===== config.mk =====
export PLATFORM = ihp-sg13g2
export DESIGN_NAME = wb_stage
export DESIGN_NICKNAME = d
export VERILOG_FILES = /design/src/rtl/wb_stage.sv
export SDC_FILE = /design/constraint.sdc
export NUM_CORES = 1
export LEC_CHECK = 0
export BUFFER_PORTS_ARGS = -buffer_cell sg13g2_buf_2
export CELL_PAD_IN_SITES_DETAIL_PLACEMENT = 2
export CELL_PAD_IN_SITES_GLOBAL_PLACEMENT = 2
export CORE_MARGIN = 20
export CORE_UTILIZATION = 38
export CTS_CLUSTER_SIZE = 5
export DETAILED_ROUTE_END_ITERATION = 16
export MAX_ROUTING_LAYER = Metal4
export PLACE_DENSITY_LB_ADDON = 0.1
export SLEW_MARGIN = 20
export SYNTH_ARGS = -nofsm -noshare
export SYNTH_HDL_FRONTEND = slang
export SYNTH_SLANG_ARGS = --single-unit

===== constraint.sdc =====
create_clock -name clk -period 4.42 [get_ports clk]
set_clock_uncertainty 0.05 [all_clocks]
set_input_delay 1.326 -clock clk [delete_from_list [all_inputs] [get_ports clk]]
set_output_delay 1.326 -clock clk [all_outputs]
set_load 0.1 [all_outputs]

===== src/rtl/wb_stage.sv =====
// Write-back stage: MEM/WB pipeline register, final result select, register-file
// write port, forwarding qualifier and retired-instruction counter.
module wb_stage #(
  parameter int XLEN  = 32,
  parameter int CNT_W = 64
) (
  input  logic             clk,
  input  logic             rst_n,
  input  logic             stall,
  input  logic             flush,
  input  logic             valid_m,
  input  logic             reg_write_m,
  input  logic [1:0]       result_src_m,
  input  logic [4:0]       rd_m,
  input  logic [XLEN-1:0]  alu_result_m,
  input  logic [XLEN-1:0]  read_data_m,
  input  logic [XLEN-1:0]  pc_plus4_m,
  input  logic             instret_clr,
  output logic             write_en_w,
  output logic [4:0]       rd_w,
  output logic [XLEN-1:0]  result_w,
  output logic             fwd_valid_w,
  output logic             retire_w,
  output logic [CNT_W-1:0] instret
);

  logic             valid_q,      valid_d;
  logic             reg_write_q,  reg_write_d;
  logic [1:0]       result_src_q, result_src_d;
  logic [4:0]       rd_q,         rd_d;
  logic [XLEN-1:0]  alu_result_q, alu_result_d;
  logic [XLEN-1:0]  read_data_q,  read_data_d;
  logic [XLEN-1:0]  pc_plus4_q,   pc_plus4_d;
  logic             fresh_q,      fresh_d;
  logic [CNT_W-1:0] instret_q,    instret_d;

  logic             retire_s;
  logic             fwd_valid_s;

  // W register next state: flush beats stall beats normal capture
  always_comb begin
    valid_d      = valid_q;
    reg_write_d  = reg_write_q;
    result_src_d = result_src_q;
    rd_d         = rd_q;
    alu_result_d = alu_result_q;
    read_data_d  = read_data_q;
    pc_plus4_d   = pc_plus4_q;
    fresh_d      = 1'b0;
    if (flush) begin
      valid_d      = 1'b0;
      reg_write_d  = 1'b0;
      result_src_d = 2'b00;
      rd_d         = 5'd0;
      alu_result_d = '0;
      read_data_d  = '0;
      pc_plus4_d   = '0;
      fresh_d      = 1'b0;
    end else if (stall) begin
      fresh_d      = 1'b0;
    end else begin
      valid_d      = valid_m;
      reg_write_d  = reg_write_m;
      result_src_d = result_src_m;
      rd_d         = rd_m;
      alu_result_d = alu_result_m;
      read_data_d  = read_data_m;
      pc_plus4_d   = pc_plus4_m;
      fresh_d      = 1'b1;
    end
  end

  // A W entry retires only in the first cycle after it was captured
  always_comb begin
    retire_s    = valid_q & fresh_q;
    fwd_valid_s = valid_q & reg_write_q & (rd_q != 5'd0);
  end

  // Counter clear wins over the increment of a coinciding retirement
  always_comb begin
    instret_d = instret_q;
    if (instret_clr) begin
      instret_d = '0;
    end else if (retire_s) begin
      instret_d = instret_q + {{(CNT_W-1){1'b0}}, 1'b1};
    end else begin
      instret_d = instret_q;
    end
  end

  // Pipeline register and counter state
  always_ff @(posedge clk or negedge rst_n) begin
    if (!rst_n) begin
      valid_q      <= 1'b0;
      reg_write_q  <= 1'b0;
      result_src_q <= 2'b00;
      rd_q         <= 5'd0;
      alu_result_q <= '0;
      read_data_q  <= '0;
      pc_plus4_q   <= '0;
      fresh_q      <= 1'b0;
      instret_q    <= '0;
    end else begin
      valid_q      <= valid_d;
      reg_write_q  <= reg_write_d;
      result_src_q <= result_src_d;
      rd_q         <= rd_d;
      alu_result_q <= alu_result_d;
      read_data_q  <= read_data_d;
      pc_plus4_q   <= pc_plus4_d;
      fresh_q      <= fresh_d;
      instret_q    <= instret_d;
    end
  end

  // Outputs depend only on W flops, never on the _m inputs
  always_comb begin
    case (result_src_q)
      2'b00:   result_w = alu_result_q;
      2'b01:   result_w = read_data_q;
      2'b10:   result_w = pc_plus4_q;
      default: result_w = '0;
    endcase
    rd_w        = rd_q;
    fwd_valid_w = fwd_valid_s;
    write_en_w  = fwd_valid_s & fresh_q;
    retire_w    = retire_s;
    instret     = instret_q;
  end

endmodule


===== ihp-sg13g2_excerpts/config.mk =====
# Excerpt of ihp-sg13g2/config.mk
# The design's config.mk overrides what is set with ?=.
export DONT_USE_CELLS += \
sg13g2_lgcp_1 \
sg13g2_sighold \
sg13g2_slgcp_1 \
sg13g2_dfrbp_2
export IO_PLACER_V ?= Metal2
export IO_PLACER_H ?= Metal3
export MIN_ROUTING_LAYER    ?= Metal2
export MAX_ROUTING_LAYER    ?= Metal5

===== ihp-sg13g2_excerpts/tech.lef =====
# Excerpt of ihp-sg13g2/lef/sg13g2_tech.lef
LAYER Metal2
  TYPE ROUTING ;
  DIRECTION VERTICAL ;
  PITCH 0.48 ;
  WIDTH 0.20 ;
END Metal2
LAYER Metal3
  TYPE ROUTING ;
  DIRECTION HORIZONTAL ;
  PITCH 0.42 ;
  WIDTH 0.20 ;
END Metal3
LAYER Metal4
  TYPE ROUTING ;
  DIRECTION VERTICAL ;
  PITCH 0.48 ;
  WIDTH 0.20 ;
END Metal4
LAYER Metal5
  TYPE ROUTING ;
  DIRECTION HORIZONTAL ;
  PITCH 0.42 ;
  WIDTH 0.20 ;
END Metal5
# Excerpt of ihp-sg13g2/lef/sg13g2_stdcell.lef
SITE CoreSite
  CLASS CORE ;
  SIZE 0.48 BY 3.78 ;
END CoreSite

===== ihp-sg13g2_excerpts/setRC.tcl =====
# Excerpt of ihp-sg13g2/setRC.tcl
# Resistance in kohm and capacitance in pF, per um of wire. Final timing uses extracted values instead.
set_layer_rc -layer Metal2 -resistance 2.53519E-03 -capacitance 1.69121E-04
set_layer_rc -layer Metal3 -resistance 1.54329E-03 -capacitance 1.82832E-04
set_layer_rc -layer Metal4 -resistance 6.31424E-04 -capacitance 1.66454E-04
set_layer_rc -layer Metal5 -resistance 6.84051E-04 -capacitance 8.57431E-05
set_wire_rc -signal -resistance 2.07259E-03 -capacitance 1.73072E-04
set_wire_rc -clock -resistance 2.48603E-03 -capacitance 1.44812E-04

===== ihp-sg13g2_excerpts/cells.lib =====
/* An excerpt, not the whole library; the values are those that the flow read. Cells: for some kinds
   of gate, the type with the most total area after synthesis of the first run. It also covers part
   of the worst setup path after synthesis of the first run. Delay tables are given for some arcs of
   that path. Other cells, attributes and tables are omitted. */
/* ihp-sg13g2/lib/sg13g2_stdcell_typ_1p20V_25C.lib */
library (sg13g2_stdcell_typ_1p20V_25C) {
  delay_model : table_lookup;
  capacitive_load_unit (1,pf);
  leakage_power_unit : "1pW";
  time_unit : "1ns";
  voltage_unit : "1V";
  nom_temperature : 25;
  nom_voltage : 1.2;
  operating_conditions (sg13g2_stdcell_typ_1p20V_25C) {
    process : 1;
    temperature : 25;
    voltage : 1.2;
  }
  lu_table_template (TIMING_DELAY_7x7ds1) {
    variable_1 : input_net_transition;
    variable_2 : total_output_net_capacitance;
  }
  cell (sg13g2_a21oi_1) {
    area : 9.072;
    cell_leakage_power : 114.477;
    pin (Y) {
      direction : "output";
      function : "!((A1*A2)+B1)";
    }
    pin (A1) {
      direction : "input";
      capacitance : 0.00301392;
      rise_capacitance : 0.00298592;
      fall_capacitance : 0.00304192;
    }
    pin (A2) {
      direction : "input";
      capacitance : 0.00304949;
      rise_capacitance : 0.00309582;
      fall_capacitance : 0.00300316;
    }
    pin (B1) {
      direction : "input";
      capacitance : 0.00287829;
      rise_capacitance : 0.0029488;
      fall_capacitance : 0.00280779;
    }
  }
  cell (sg13g2_and2_1) {
    area : 9.072;
    pin (X) {
      direction : "output";
      function : "(A*B)";
      timing () {
        related_pin : "B";
        timing_sense : positive_unate;
        timing_type : combinational;
        cell_rise (TIMING_DELAY_7x7ds1) {
          index_1 ("0.0186, 0.0966, 0.174, 0.3294, 0.6408, 1.263, 2.5074");
          index_2 ("0.001, 0.0234, 0.039, 0.0648, 0.108, 0.18, 0.3");
          values ( \
            "0.0708644, 0.139707, 0.183297, 0.254913, 0.374553, 0.573992, 0.906072", \
            "0.101782, 0.171414, 0.21506, 0.286705, 0.406499, 0.60576, 0.938076", \
            "0.12286, 0.19369, 0.237393, 0.309169, 0.428788, 0.628273, 0.960245", \
            "0.153264, 0.226618, 0.270243, 0.341977, 0.461873, 0.661303, 0.993491", \
            "0.194895, 0.275986, 0.319144, 0.390797, 0.510158, 0.709518, 1.04161", \
            "0.249501, 0.343695, 0.388548, 0.460117, 0.57928, 0.778562, 1.11102", \
            "0.321032, 0.436225, 0.485923, 0.559083, 0.679413, 0.879465, 1.2122" \
          );
        }
      }
    }
    pin (A) {
      direction : "input";
      capacitance : 0.00254256;
      rise_capacitance : 0.00254437;
      fall_capacitance : 0.00254074;
    }
    pin (B) {
      direction : "input";
      capacitance : 0.00253612;
      rise_capacitance : 0.0025895;
      fall_capacitance : 0.00248274;
    }
  }
  cell (sg13g2_buf_1) {
    area : 7.2576;
    cell_leakage_power : 110.317;
    pin (X) {
      direction : "output";
      function : "A";
    }
    pin (A) {
      direction : "input";
      capacitance : 0.00226339;
      rise_capacitance : 0.00229273;
      fall_capacitance : 0.00223405;
    }
  }
  cell (sg13g2_dfrbpq_1) {
    area : 48.9888;
    cell_leakage_power : 510.516;
    pin (Q) {
      direction : "output";
      function : "IQ";
      timing () {
        related_pin : "CLK";
        timing_sense : non_unate;
        timing_type : rising_edge;
        cell_rise (TIMING_DELAY_7x7ds1) {
          index_1 ("0.0186, 0.0966, 0.174, 0.3294, 0.6408, 1.263, 2.5074");
          index_2 ("0.001, 0.0234, 0.039, 0.0648, 0.108, 0.18, 0.3");
          values ( \
            "0.156312, 0.221556, 0.264872, 0.336742, 0.456284, 0.655461, 0.98727", \
            "0.193883, 0.259702, 0.303134, 0.374646, 0.494267, 0.693571, 1.02603", \
            "0.219552, 0.28525, 0.328671, 0.400172, 0.519756, 0.718981, 1.05283", \
            "0.258003, 0.323679, 0.367198, 0.438686, 0.558207, 0.75734, 1.0894", \
            "0.313349, 0.378983, 0.422406, 0.494019, 0.613563, 0.812697, 1.14462", \
            "0.389671, 0.455303, 0.498808, 0.570266, 0.689911, 0.889149, 1.22102", \
            "0.492522, 0.55849, 0.601935, 0.673454, 0.793027, 0.992345, 1.32417" \
          );
        }
      }
    }
    pin (CLK) {
      direction : "input";
      capacitance : 0.00276968;
      rise_capacitance : 0.00296935;
      fall_capacitance : 0.00253673;
    }
    pin (D) {
      direction : "input";
      capacitance : 0.00141962;
      rise_capacitance : 0.00140953;
      fall_capacitance : 0.00142972;
    }
    pin (RESET_B) {
      direction : "input";
      capacitance : 0.00508666;
      rise_capacitance : 0.00509659;
      fall_capacitance : 0.00507838;
    }
    ff (IQ,IQN) {
      clear : "RESET_B'";
      clocked_on : "CLK";
      next_state : "D";
    }
  }
  cell (sg13g2_nand2_1) {
    area : 7.2576;
    cell_leakage_power : 81.2456;
    pin (Y) {
      direction : "output";
      function : "!(A*B)";
    }
    pin (A) {
      direction : "input";
      capacitance : 0.00288593;
      rise_capacitance : 0.00292764;
      fall_capacitance : 0.00284422;
    }
    pin (B) {
      direction : "input";
      capacitance : 0.00297812;
      rise_capacitance : 0.00309603;
      fall_capacitance : 0.0028602;
    }
  }
  cell (sg13g2_nor4_1) {
    area : 10.8864;
    pin (Y) {
      direction : "output";
      function : "!(A+B+C+D)";
      timing () {
        related_pin : "A";
        timing_sense : negative_unate;
        timing_type : combinational;
        cell_fall (TIMING_DELAY_7x7ds1) {
          index_1 ("0.0186, 0.0966, 0.174, 0.3294, 0.6408, 1.263, 2.5074");
          index_2 ("0.001, 0.0234, 0.039, 0.0648, 0.108, 0.18, 0.3");
          values ( \
            "0.0294734, 0.0841917, 0.119816, 0.177803, 0.274208, 0.433464, 0.698707", \
            "0.0639679, 0.132061, 0.169319, 0.227839, 0.323972, 0.483365, 0.748641", \
            "0.0853392, 0.169681, 0.212343, 0.274989, 0.373014, 0.532601, 0.797601", \
            "0.115183, 0.227509, 0.280533, 0.355679, 0.464261, 0.629358, 0.894887", \
            "0.155886, 0.312346, 0.384369, 0.481438, 0.615874, 0.806098, 1.08838", \
            "0.207717, 0.431907, 0.533237, 0.666376, 0.84762, 1.08909, 1.42532", \
            "0.26851, 0.585611, 0.733777, 0.926974, 1.1774, 1.51108, 1.94764" \
          );
        }
      }
    }
    pin (A) {
      direction : "input";
      capacitance : 0.00298675;
      rise_capacitance : 0.0029524;
      fall_capacitance : 0.00302109;
    }
    pin (B) {
      direction : "input";
      capacitance : 0.003003;
      rise_capacitance : 0.00299387;
      fall_capacitance : 0.00301212;
    }
    pin (C) {
      direction : "input";
      capacitance : 0.00297233;
      rise_capacitance : 0.00298617;
      fall_capacitance : 0.00295848;
    }
    pin (D) {
      direction : "input";
      capacitance : 0.00283259;
      rise_capacitance : 0.00292446;
      fall_capacitance : 0.00274073;
    }
  }
  cell (sg13g2_o21ai_1) {
    area : 9.072;
    cell_leakage_power : 126.64;
    pin (Y) {
      direction : "output";
      function : "!((A1+A2)*B1)";
    }
    pin (A1) {
      direction : "input";
      capacitance : 0.00337155;
      rise_capacitance : 0.00346418;
      fall_capacitance : 0.00327892;
    }
    pin (A2) {
      direction : "input";
      capacitance : 0.0033406;
      rise_capacitance : 0.00352754;
      fall_capacitance : 0.00315366;
    }
    pin (B1) {
      direction : "input";
      capacitance : 0.00320963;
      rise_capacitance : 0.00329962;
      fall_capacitance : 0.00311964;
    }
  }
}

=== Cells and area after synthesis of the first run, for the excerpt's cell types ===
{| class="wikitable"
|+ Instances and area
! cell type !! count !! area of all instances (µm²)
|-
| dfrbpq_1 || 170 || 8,328.1
|-
| a21oi_1 || 158 || 1,433.4
|-
| nand2_1 || 153 || 1,110.4
|-
| buf_1 || 81 || 587.9
|-
| o21ai_1 || 51 || 462.7
|-
| and2_1 || 10 || 90.7
|-
| nor4_1 || 5 || 54.4
|-
| types not in the excerpt (19) || 361 || 3,646.9
|-
| total || 989 || 15,714.5
|}

=== Worst setup path after synthesis of the first run, arc by arc ===
OpenSTA, ideal clock, no wires.

* Kind: flip-flop to output port
* Launch clock arrival: 0.0000 ns

{| class="wikitable"
|+ Arcs
! cell type !! pins !! edge in and out !! slew at the input (ns) !! fanout !! load capacitance (pF) !! cell delay (ns) !! output arrival (ns)
|-
| dfrbpq_1 || CLK->Q || rise->rise || 0.0000 || 3 || 0.1060 || 0.4418 || 0.4418
|-
| nor4_1 || A->Y || rise->fall || 0.4344 || 1 || 0.0030 || 0.1403 || 0.5821
|-
| a21oi_1 || A2->Y || fall->rise || 0.1004 || 2 || 0.1026 || 0.6796 || 1.2617
|-
| and2_1 || B->X || rise->rise || 0.8577 || 1 || 0.1000 || 0.5122 || 1.7739
|}

* Data arrival time: 1.7739 ns
* Required time: 3.0440 ns
* Path slack: 1.2701 ns

==> metrics.txt, run 1 <==
Iter 0 DRT Violations=~270; GRT Overall Usage=0.126; Die Width=243 microns; status=complete, but fails checks; post-DR wirelength/cell=roughly 31 microns; Final TNS setup=0 ns; switching share of power=0.184; worst min path class=flip-flop to flip-flop; total of fill cells in the finished design=2,663; antenna violations before repair=0; Most Frequent Cell on Critical Path=buf_1; synthesized cell area=15,700 sq um; leading area contributor after synthesis=dfrbpq_1; DP Wirelength=approximately 32,000 microns; n_taps=0; Avg Synthesized Cell Area=15.9 sq um; leakage=approximately 1400 nW; Synth Flop Type=dfrbpq_1; compound-gate portion of the synthesized area=0.122; Via-to-Cell Ratio=between 5 and 6; IO Port Bufs=213; Final Max Tran Viols=0; PwrDens=~210 nW/um^2; maximum vdd ir drop=1.88 mV; Internal Power=roughly 3.3 mW; DR vias=around 7,600; crit-path max cell delay=0.25 ns; Sw Pwr=between 700 and 800 uW; final instance area=19,400 sq um; DRC=0; GRT overflow=0; Starting Density=0.386; Metal3 GRT Util=0.139; max-cap violations=0; Slowest cell on crit path=buf_2; Clock power frac=0.397; busiest grt layer=Metal2; Area Overhead vs Synth=23.7%; area occupied by registers=roughly 8300 sq um; FP Rows=53; final cell count without fillers=1,294; core outline area=approximately 41,000 sq um; top post-synthesis cells by area=dfrbpq_1 53%, a21oi_1 9.1%, nand2_1 7.1%; Syn Inst Count=~1,000; GR Layer Usage Metal2=0.234; Worst-Skew Late Latency=0.37 ns; final setup fails=0; placed cell count=1,235; sequential-to-total area share from yosys stat=0.530; n_diodes=0; Worst setup EP type=output pin; Yosys cell types=26; critical path arrival=1.85 ns; RSZ-0062 raised after global routing=no; DRT antenna net count=0; clock slew at reported path FFs=0.03 ns; WP buf/inv=4; Synth warnings=1; simple-gate portion of the synthesized area=0.263; area of placed instances=17,900 sq um; area of the multi-input gates=around 6700 sq um; max-fanout violation count=1; GP Congestion=0.666; Req. time, crit path=3.04 ns; GR Util Metal4=0.00104; post-synthesis register bit count=170; clk buf depth=3; final hold violations=0; CTS Hold Buffers Added=0; hold slack=~0.24 ns; mux contribution to synthesized area=0.0104; Rel. slew slack=0.795; minimum clock period=about 3.2 ns; CTS Root Cell=buf_8; vias in the first global route=8,478; Logic pwr share=0.073; Max FO, Critical Path=8; DR pass1 iterations=4; crit path kind=flip-flop to output pin; CTS tree=built; failing checks=fanout limit; commonest non-fill, non-tap cell in the layout=buf_2; family with the most delay on the worst path=buffers and inverters; routed wire length=approximately 41,000 microns; post-CTS setup buffer count=0; Period Utilization, post-route=0.730; startpoint types=flip-flop; Die ar.=between 50,000 and 60,000 sq um; Boundary Pins=about 210; pin count of the biggest net entering global routing=17; CP cell instances=nor2b_1 -> buf_1 -> buf_1 -> buf_1 -> nand2_1 -> o21ai_1 -> buf_2; Synth top area share=0.530; largest family of logic cells by synthesized area=simple AND/OR/NAND/NOR gates; register share of total power=0.531; most frequent cells in the layout=215 x buf_2, 170 x dfrbpq_1, 158 x a21oi_1; H-tree depth=5; Synth Net Count=roughly 1,100; xor/xnor cell area share of the yosys netlist=0.0305; die height=243 microns; CTS resizes=0; layout cell share with drive strength beyond 1=0.209; worst-margin pin slew=a little over 0.5 ns; first-pass GRT wire length=61,700 microns; FMAX=310 MHz; total CTS buffers=slightly below 50; nets=1,396; clock tree sinks=170
## per-stage QoR
stage	total power [mW]	util	setup WS, ns
finish	4.06	0.478	1.19
floorplan	2.35	-	1.27
detailed placement	2.47	0.440	1.54
global route	4.18	0.478	1.00
CTS	4.09	0.478	1.11
global placement	2.47	0.440	1.63
## final cells by class
class | count | area share
clock buffer | 49 | 0.0774
clock inverter | 10 | 0.00280
inverter | 15 | 0.00420
multi-input combinational | 720 | 0.344
sequential | 170 | 0.428
timing repair buffer | 330 | 0.143
## per-layer routing
metal	wire length, microns	vias up
Metal3	17500	63
Metal1	-	4056
Metal5	0	-
Metal4	472	0
Metal2	22700	3503
## worst reg2reg max path, stage by stage, from the launching register on
cell and delay [ns]:
dfrbpq_1 0.23, nand4_1 0.27, nor4_2 0.36, buf_1 0.20, nand4_1 0.44, nor3_1 0.21
mux2_1 0.19
## cells in the mapped netlist (5+ instances only)
cell,number
xor2_1,22
and3_1,10
and2_1,10
and4_1,9
inv_1,15
or3_1,9
nand2_1,153
nor3_1,11
nor4_1,5
nand4_1,30
a21oi_1,158
xnor2_1,11
mux2_1,9
dfrbpq_1,170
buf_1,81
nand2b_1,105
o21ai_1,51
nand3_1,24
nor2_1,48
nor2b_1,44
## cell families (layout without fill, tap and decap cells)
group / after synthesis / after routing
and+or+nand+nor: 468 / 468
buffers and inverters: 99 / 404
xor gates and xnor gates: 33 / 33
DFF: 170 / 170
AOI/OAI and AO/OA: 210 / 210
muxes: 9 / 9
## power by group through the flow
stage               logic (mW)  registers (mW)  clock network (mW)
floorplan                0.170            2.18                   0
global placement         0.293            2.17                   0
detailed placement       0.298            2.17                   0
CTS                      0.300            2.16                1.63
global route             0.321            2.16                1.70
finish                   0.294            2.16                1.61
## flip-flops by register name (all words and copies together), names as in the netlist
signal        cells
rd_w              5
instret          64
pc_plus4_q       32
read_data_q      32
result_src_q      2
alu_result_q     32
fresh_q           1
valid_q           1
reg_write_q       1
## path summary, 6_finish.rpt
check	from	to	slack [ns]	cells after the start
max	result_src_q[0]	result_w[16]	1.19	7
min	alu_result_q[5]	alu_result_q[5]	0.24	2
max reg2reg	instret[8]	instret[63]	2.35	6
min reg2reg	alu_result_q[5]	alu_result_q[5]	0.24	2
max in group asynchronous	rst_n	instret[61]	2.27	5
min in group asynchronous	rst_n	alu_result_q[24]	1.13	1
Power figures use the tool's default switching activity.
==> inputs of run 2 (changes only) <==
--- a/config.mk
+++ b/config.mk
@@ -9,7 +9,7 @@
 export CELL_PAD_IN_SITES_DETAIL_PLACEMENT = 2
 export CELL_PAD_IN_SITES_GLOBAL_PLACEMENT = 2
 export CORE_MARGIN = 20
-export CORE_UTILIZATION = 38
+export CORE_UTILIZATION = 32
 export CTS_CLUSTER_SIZE = 5
 export DETAILED_ROUTE_END_ITERATION = 16
 export MAX_ROUTING_LAYER = Metal4
==> constraint.sdc (replaced) <==
create_clock -name clk -period 2.9 [get_ports clk]
set_clock_uncertainty 0.05 [all_clocks]
set_input_delay 0.87 -clock clk [delete_from_list [all_inputs] [get_ports clk]]
set_output_delay 0.87 -clock clk [all_outputs]
set_load 0.1 [all_outputs]
==> run 2 against run 1 <==
Net effect:
- the run still ends with fanout limit unresolved
- hold slack gained 0.0021 ns
- non-clock buffer count grew 6
- core utilization decreased by 5.9 points
- global-route usage decreased by 1.2 points
- final area grew 2.8%
- first-iteration DRC count up 3.0%
- critical path depth stayed put
- largest power group unchanged
- highest routed layer unchanged
==> metrics.txt, run 2 (synthesized netlist as in run 1, its figures left out) <==
Metal3 GRT Util=0.133 (-0.00580); Area Overhead vs Synth=27.1%; WL Metal4=231 microns (-51%); GR Util Metal4=0.000441 (-0.000601); critical path arrival=1.81 ns (-0.04 ns); H-tree depth=5 (unchanged); antenna violations before repair=0 (unchanged); Boundary Pins=214 (unchanged); core outline area=47,700 sq um (+17%); crit path kind=flip-flop to output pin; FMAX=366 MHz; Via-to-Cell Ratio=5.93 (+0.65%); Max FO, Critical Path=8 (unchanged); worst r2r src=instret[38]; minimum clock period=~2.7 ns; Starting Density=0.330 (-0.0567); Die ar.=68,400 sq um (+16%); final setup fails=0 (unchanged); leakage=1810 nW (+30%); GP Congestion=0.681 (+2.2%); Reg2Reg Setup Slack=0.87 ns (-1.48 ns); Worst-Skew Late Latency=0.37 ns (about the same); Final Max Tran Viols=0 (unchanged); Req. time, crit path=1.98 ns (-1.06 ns); Die Width=262 microns (+7.5%); max reg flops=64 (unchanged); maximum vdd ir drop=9.77 mV (+420%); failing checks=fanout limit; post-CTS setup buffer count=0 (unchanged); DR vias=7,707 (+1.1%); most frequent cells in the layout=202 x buf_2, 170 x dfrbpq_1, 158 x a21oi_1; crit-path max cell delay=0.27 ns (+0.02 ns); GR Layer Usage Metal2=0.202 (-0.0321); clock slew at reported path FFs=0.03 ns (about the same); FP Rows=57 (+7.5%); DR WL Metal3=19,300 microns (+10%); PwrDens=313 nW/um^2 (+50%); placed cell count=1,241 (+0.49%); max-cap violations=0 (unchanged); DP Wirelength=34,000 microns (+6.4%); die height=262 microns (+7.5%); CTS Root Cell=buf_8; DRC=0 (unchanged); FF-to-FF path depth=5 (-1); max-fanout violation count=1 (unchanged); CTS tree=built; Most Frequent Cell on Critical Path=buf_1; GRT overflow=0 (unchanged); Slowest cell on crit path=dfrbpq_1; final cell count without fillers=1,300 (+0.46%); Final TNS setup=0 ns (unchanged); nets=1,402 (+0.43%); clock tree sinks=170 (unchanged); worst setup path startpoint=result_src_q[1]; first-pass GRT wire length=65,100 microns (+5.5%); total CTS buffers=49 (unchanged); worst-margin pin slew=0.593 ns (+0.0798 ns); IO Port Bufs=213 (unchanged); commonest non-fill, non-tap cell in the layout=buf_2; DR pass1 iterations=4 (unchanged); Rel. slew slack=0.763 (-0.0318); Critical Path Sink=result_w[24]; post-DR wirelength/cell=33.0 microns (+4.8%); RSZ-0062 raised after global routing=no; GRT Overall Usage=0.113 (-0.0123); CTS Hold Buffers Added=0 (unchanged); final hold violations=0 (unchanged); worst min path class=flip-flop to flip-flop; layout cell share with drive strength beyond 1=0.211 (+0.00211); hold slack=0.241 ns (+0.00213 ns); Metal2 wire length=23,300 microns (+2.7%); n_taps=0 (unchanged); routed wire length=42,800 microns (+5.3%); Worst setup EP type=output pin; Iter 0 DRT Violations=274 (+3.0%); DRT antenna net count=0 (unchanged); vias in the first global route=8,787 (+3.6%); status=complete, but fails checks; busiest grt layer=Metal2; Period Utilization, post-route=0.941; startpoint types=flip-flop; n_diodes=0 (unchanged); clk buf depth=3 (unchanged); R2R Path End=instret[58]; CP cell instances=buf_1 -> buf_1 -> buf_1 -> buf_2 -> a21oi_1 -> o21ai_1 -> buf_16; pin count of the biggest net entering global routing=17 (unchanged)
run 2: power breakdown:
part           internal (mW)  switching (mW)  total [mW]
Sequential              3.26          0.0298        3.29
Combinational          0.185           0.315       0.501
Clock                   1.65           0.808        2.46
Total                   5.09            1.15        6.25
run 2: stage by stage:
step           setup WS [ns]  area (sq um)  total power, mW   util
2_1_floorplan          0.206         15700             3.58      -
3_3_place_gp           0.541         18400             3.82  0.386
3_5_place_dp           0.449         18400             3.82  0.386
4_1_cts               0.0201         20000             6.29  0.419
5_1_grt               0.0211         20000             6.44  0.419
6_report               0.171         20000             6.25  0.419
run 2: cell type report:
cell class	count	area [sq um]
multi-input cells	720	6690
inverters	15	81.6
repair buffers	336	3320
flip-flops and latches	170	8330
clock inverters	10	54.4
clock buffers	49	1500
fillers	3204	27700
run 2: how the worst min path moves through the flow:
stage                             endpoint  slack (ns)  cells past startpoint        startpoint
after floorplan            alu_result_q[0]        0.22                      2   alu_result_q[0]
after global placement     alu_result_q[6]        0.23                      2   alu_result_q[6]
after detailed placement  alu_result_q[18]        0.24                      2  alu_result_q[18]
after CTS                  alu_result_q[0]        0.24                      2   alu_result_q[0]
after global routing       alu_result_q[0]        0.26                      2   alu_result_q[0]
final                     alu_result_q[18]        0.24                      2  alu_result_q[18]
run 2: critical path: cells and delay by family (launching register included):
family,cells,cell delay (ns)
flip-flops,1,0.27
AO/OA/AOI/OAI,2,0.32
buffers and inverters,5,0.84
run 2: layer usage:
layer   share of wire  vias to the layer above
Metal1              -                     4069
Metal2           0.54                     3610
Metal3           0.45                       28
Metal4         0.0054                        0
Metal5              0                        -
run 2: repair_timing:
action	in CTS	in global routing
setup endpoints to repair	0	20
endpoints found under the hold margin	0	0
gates resized for setup	0	2
==> inputs of run 3 (changes only) <==
--- a/config.mk
+++ b/config.mk
@@ -5,11 +5,12 @@
 export SDC_FILE = /design/constraint.sdc
 export NUM_CORES = 1
 export LEC_CHECK = 0
+export ABC_AREA = 1
 export BUFFER_PORTS_ARGS = -buffer_cell sg13g2_buf_2
 export CELL_PAD_IN_SITES_DETAIL_PLACEMENT = 2
 export CELL_PAD_IN_SITES_GLOBAL_PLACEMENT = 2
 export CORE_MARGIN = 20
-export CORE_UTILIZATION = 32
+export CORE_UTILIZATION = 31
 export CTS_CLUSTER_SIZE = 5
 export DETAILED_ROUTE_END_ITERATION = 16
 export MAX_ROUTING_LAYER = Metal4
==> run 3 against run 2 <==
Net effect:
- clock-buffer cell count unchanged
- worst setup slack better by 0.19 ns
- largest cell class unchanged
- combinational power down 13%
- sequential share of layout area is 3.3 points higher
- wire length decreased by 9.7%
- largest power group unchanged
- final area fell by 7.3%
- cell count up 0.92%
- critical path depth fell by 1
- register-to-register slack worse by 0.07 ns
- the flow still finishes with violations (fanout limit)
==> metrics.txt, run 3 <==
Die ar.=66,200 sq um (-3.3%); post-DR wirelength/cell=29.5 microns (-10%); FP Rows=56 (-1.8%); total of fill cells in the finished design=3,150 (-1.7%); Metal2 wire length=20,900 microns (-11%); total CTS buffers=49 (unchanged); IO Port Bufs=213 (unchanged); Clock power frac=0.395 (+0.002); failing checks=fanout limit; CTS Hold Buffers Added=0 (unchanged); pin count of the biggest net entering global routing=17 (unchanged); GRT Overall Usage=0.107 (-0.00632); Avg Synthesized Cell Area=14.9 sq um (-6.5%); most frequent cells in the layout=256 x nand2_1, 220 x buf_2, 185 x inv_1; minimum clock period=2.54 ns (-0.191 ns); antenna violations before repair=0 (unchanged); max-fanout violation count=1 (unchanged); Die Width=257 microns (-1.7%); DRC=0 (unchanged); Syn Inst Count=985 (-0.40%); most frequent cells after synthesis=256 x nand2_1, 175 x inv_1, 170 x dfrbpq_1, 125 x o21ai_1, 48 x nand3_1; vias in the first global route=8,324 (-5.3%); Area Overhead vs Synth=26.7%; Iter 0 DRT Violations=223 (-19%); max-cap violations=0 (unchanged); Yosys cell types=29 (+12%); Via-to-Cell Ratio=5.49 (-7.3%); post-CTS setup buffer count=0 (unchanged); Internal Power=5.03 mW (-1.2%); switching share of power=0.184 (-0.000355); critical path arrival=1.62 ns (-0.19 ns); synthesized cell area=14,600 sq um (-6.9%); Synth Net Count=1,095 (-0.36%); top post-synthesis cells by area=dfrbpq_1 57%, nand2_1 13%, o21ai_1 7.8%; Boundary Pins=214 (unchanged); Req. time, crit path=1.98 ns (about the same); final hold violations=0 (unchanged); Final TNS setup=0 ns (unchanged); sequential-to-total area share from yosys stat=0.569 (+0.0394); n_taps=0 (unchanged); startpoint types=flip-flop; clock slew at reported path FFs=0.03 ns (about the same); final setup fails=0 (unchanged); PwrDens=333 nW/um^2 (+6.5%); clock tree sinks=170 (unchanged); Synth warnings=1 (unchanged); leakage=1770 nW (-2.2%); Max FO, Critical Path=8 (unchanged); clk buf depth=3 (unchanged); status=complete, but fails checks; Worst setup EP type=output pin; most numerous cell in the Yosys netlist=nand2_1; WL Metal4=327 microns (+42%); DR vias=7,209 (-6.5%); DRT antenna net count=0 (unchanged); nets=1,414 (+0.86%); worst-margin pin slew=0.325 ns (-0.268 ns); worst min path class=flip-flop to flip-flop; Sw Pwr=1.14 mW (-1.4%); DP Wirelength=31,400 microns (-7.8%); core outline area=45,900 sq um (-3.7%); Rel. slew slack=0.871 (+0.107); max reg flops=64 (unchanged); CTS resizes=0 (unchanged); hold slack=0.246 ns (+0.00510 ns); CTS Root Cell=buf_8; Starting Density=0.319 (-0.0111); leading area contributor after synthesis=dfrbpq_1; Tot Pwr=6.17 mW (-1.2%); Synth Flop Type=dfrbpq_1; Final Max Tran Viols=0 (unchanged); Logic pwr share=0.071 (-0.009); Reg2Reg Setup Slack=0.80 ns (-0.07 ns); maximum vdd ir drop=5.46 mV (-44%); CTS tree=built; Synth top area share=0.569 (+0.0394); commonest non-fill, non-tap cell in the layout=nand2_1; DR WL Metal3=17,500 microns (-9.2%); routed wire length=38,700 microns (-9.7%); GP Congestion=0.679 (-0.22%); post-synthesis register bit count=170 (unchanged); die height=257 microns (-1.7%); Worst-Skew Late Latency=0.37 ns (about the same); DR pass1 iterations=4 (unchanged); H-tree depth=5 (unchanged); crit path kind=flip-flop to output pin; Period Utilization, post-route=0.875 (-0.0660); RSZ-0062 raised after global routing=no; GRT overflow=0 (unchanged); n_diodes=0 (unchanged); layout cell share with drive strength beyond 1=0.224 (+0.0133); first-pass GRT wire length=58,700 microns (-9.8%); register share of total power=0.534 (+0.007); FMAX=394 MHz (+7.5%)
[run 3: metrics by stage]
step | util | setup slack [ns] | std cells | instance area [sq um]
2_1_floorplan | - | 0.320 | 985 | 14600
3_3_place_gp | 0.370 | 0.774 | 1253 | 17000
3_5_place_dp | 0.370 | 0.727 | 1253 | 17000
4_1_cts | 0.403 | 0.310 | 1312 | 18500
5_1_grt | 0.403 | 0.193 | 1312 | 18500
6_report | 0.403 | 0.362 | 1312 | 18500
[run 3: power groups by stage]
stage / clock (mW) / sequential, mW / combinational, mW
6_report: 2.44 / 3.30 / 0.436
3_3_place_gp: 0 / 3.32 / 0.439
5_1_grt: 2.58 / 3.30 / 0.479
2_1_floorplan: 0 / 3.33 / 0.241
3_5_place_dp: 0 / 3.32 / 0.444
4_1_cts: 2.47 / 3.30 / 0.446
[run 3: cells by family (layout without fill, tap and decap cells)]
kind of cell	after synthesis	in the layout	synth area share
AND/OR/NAND/NOR	437	437	0.241
AO/OA/AOI/OAI	158	158	0.101
buffers and inverters	220	547	0.0883
flip-flops	170	170	0.569
[run 3: worst max-delay path: stages, from the launching register on]
cell	delay, ns
dfrbpq_1	0.19
nor2_1	0.27
buf_2	0.21
buf_1	0.20
nand2_1	0.09
nand3_1	0.06
buf_2	0.22
[run 3: path summary, 6_finish.rpt]
check	startpoint	endpoint	cells after the start
max in group asynchronous	rst_n	alu_result_q[25]	4
worst min register to register	instret[63]	instret[63]	1
min in group asynchronous	rst_n	pc_plus4_q[12]	1
worst max-delay path	result_src_q[0]	result_w[6]	6
worst max register to register	instret[0]	instret[52]	11
worst min-delay path	instret[63]	instret[63]	1
[run 3: per-layer routing]
metal	part of all wire	track usage
Metal3	0.45	0.125
Metal5	0	-
Metal4	0.0084	0.000264
Metal2	0.54	0.191
[run 3: layout make-up]
type | count | area (sq um) | share of cell area
Sequential cell | 170 | 8330 | 0.449
Clock inverter | 10 | 54.4 | 0.00294
Timing Repair Buffer | 310 | 2650 | 0.143
Multi-Input combinational cell | 595 | 5020 | 0.271
Inverter | 178 | 978 | 0.0528
Clock buffer | 49 | 1500 | 0.0812
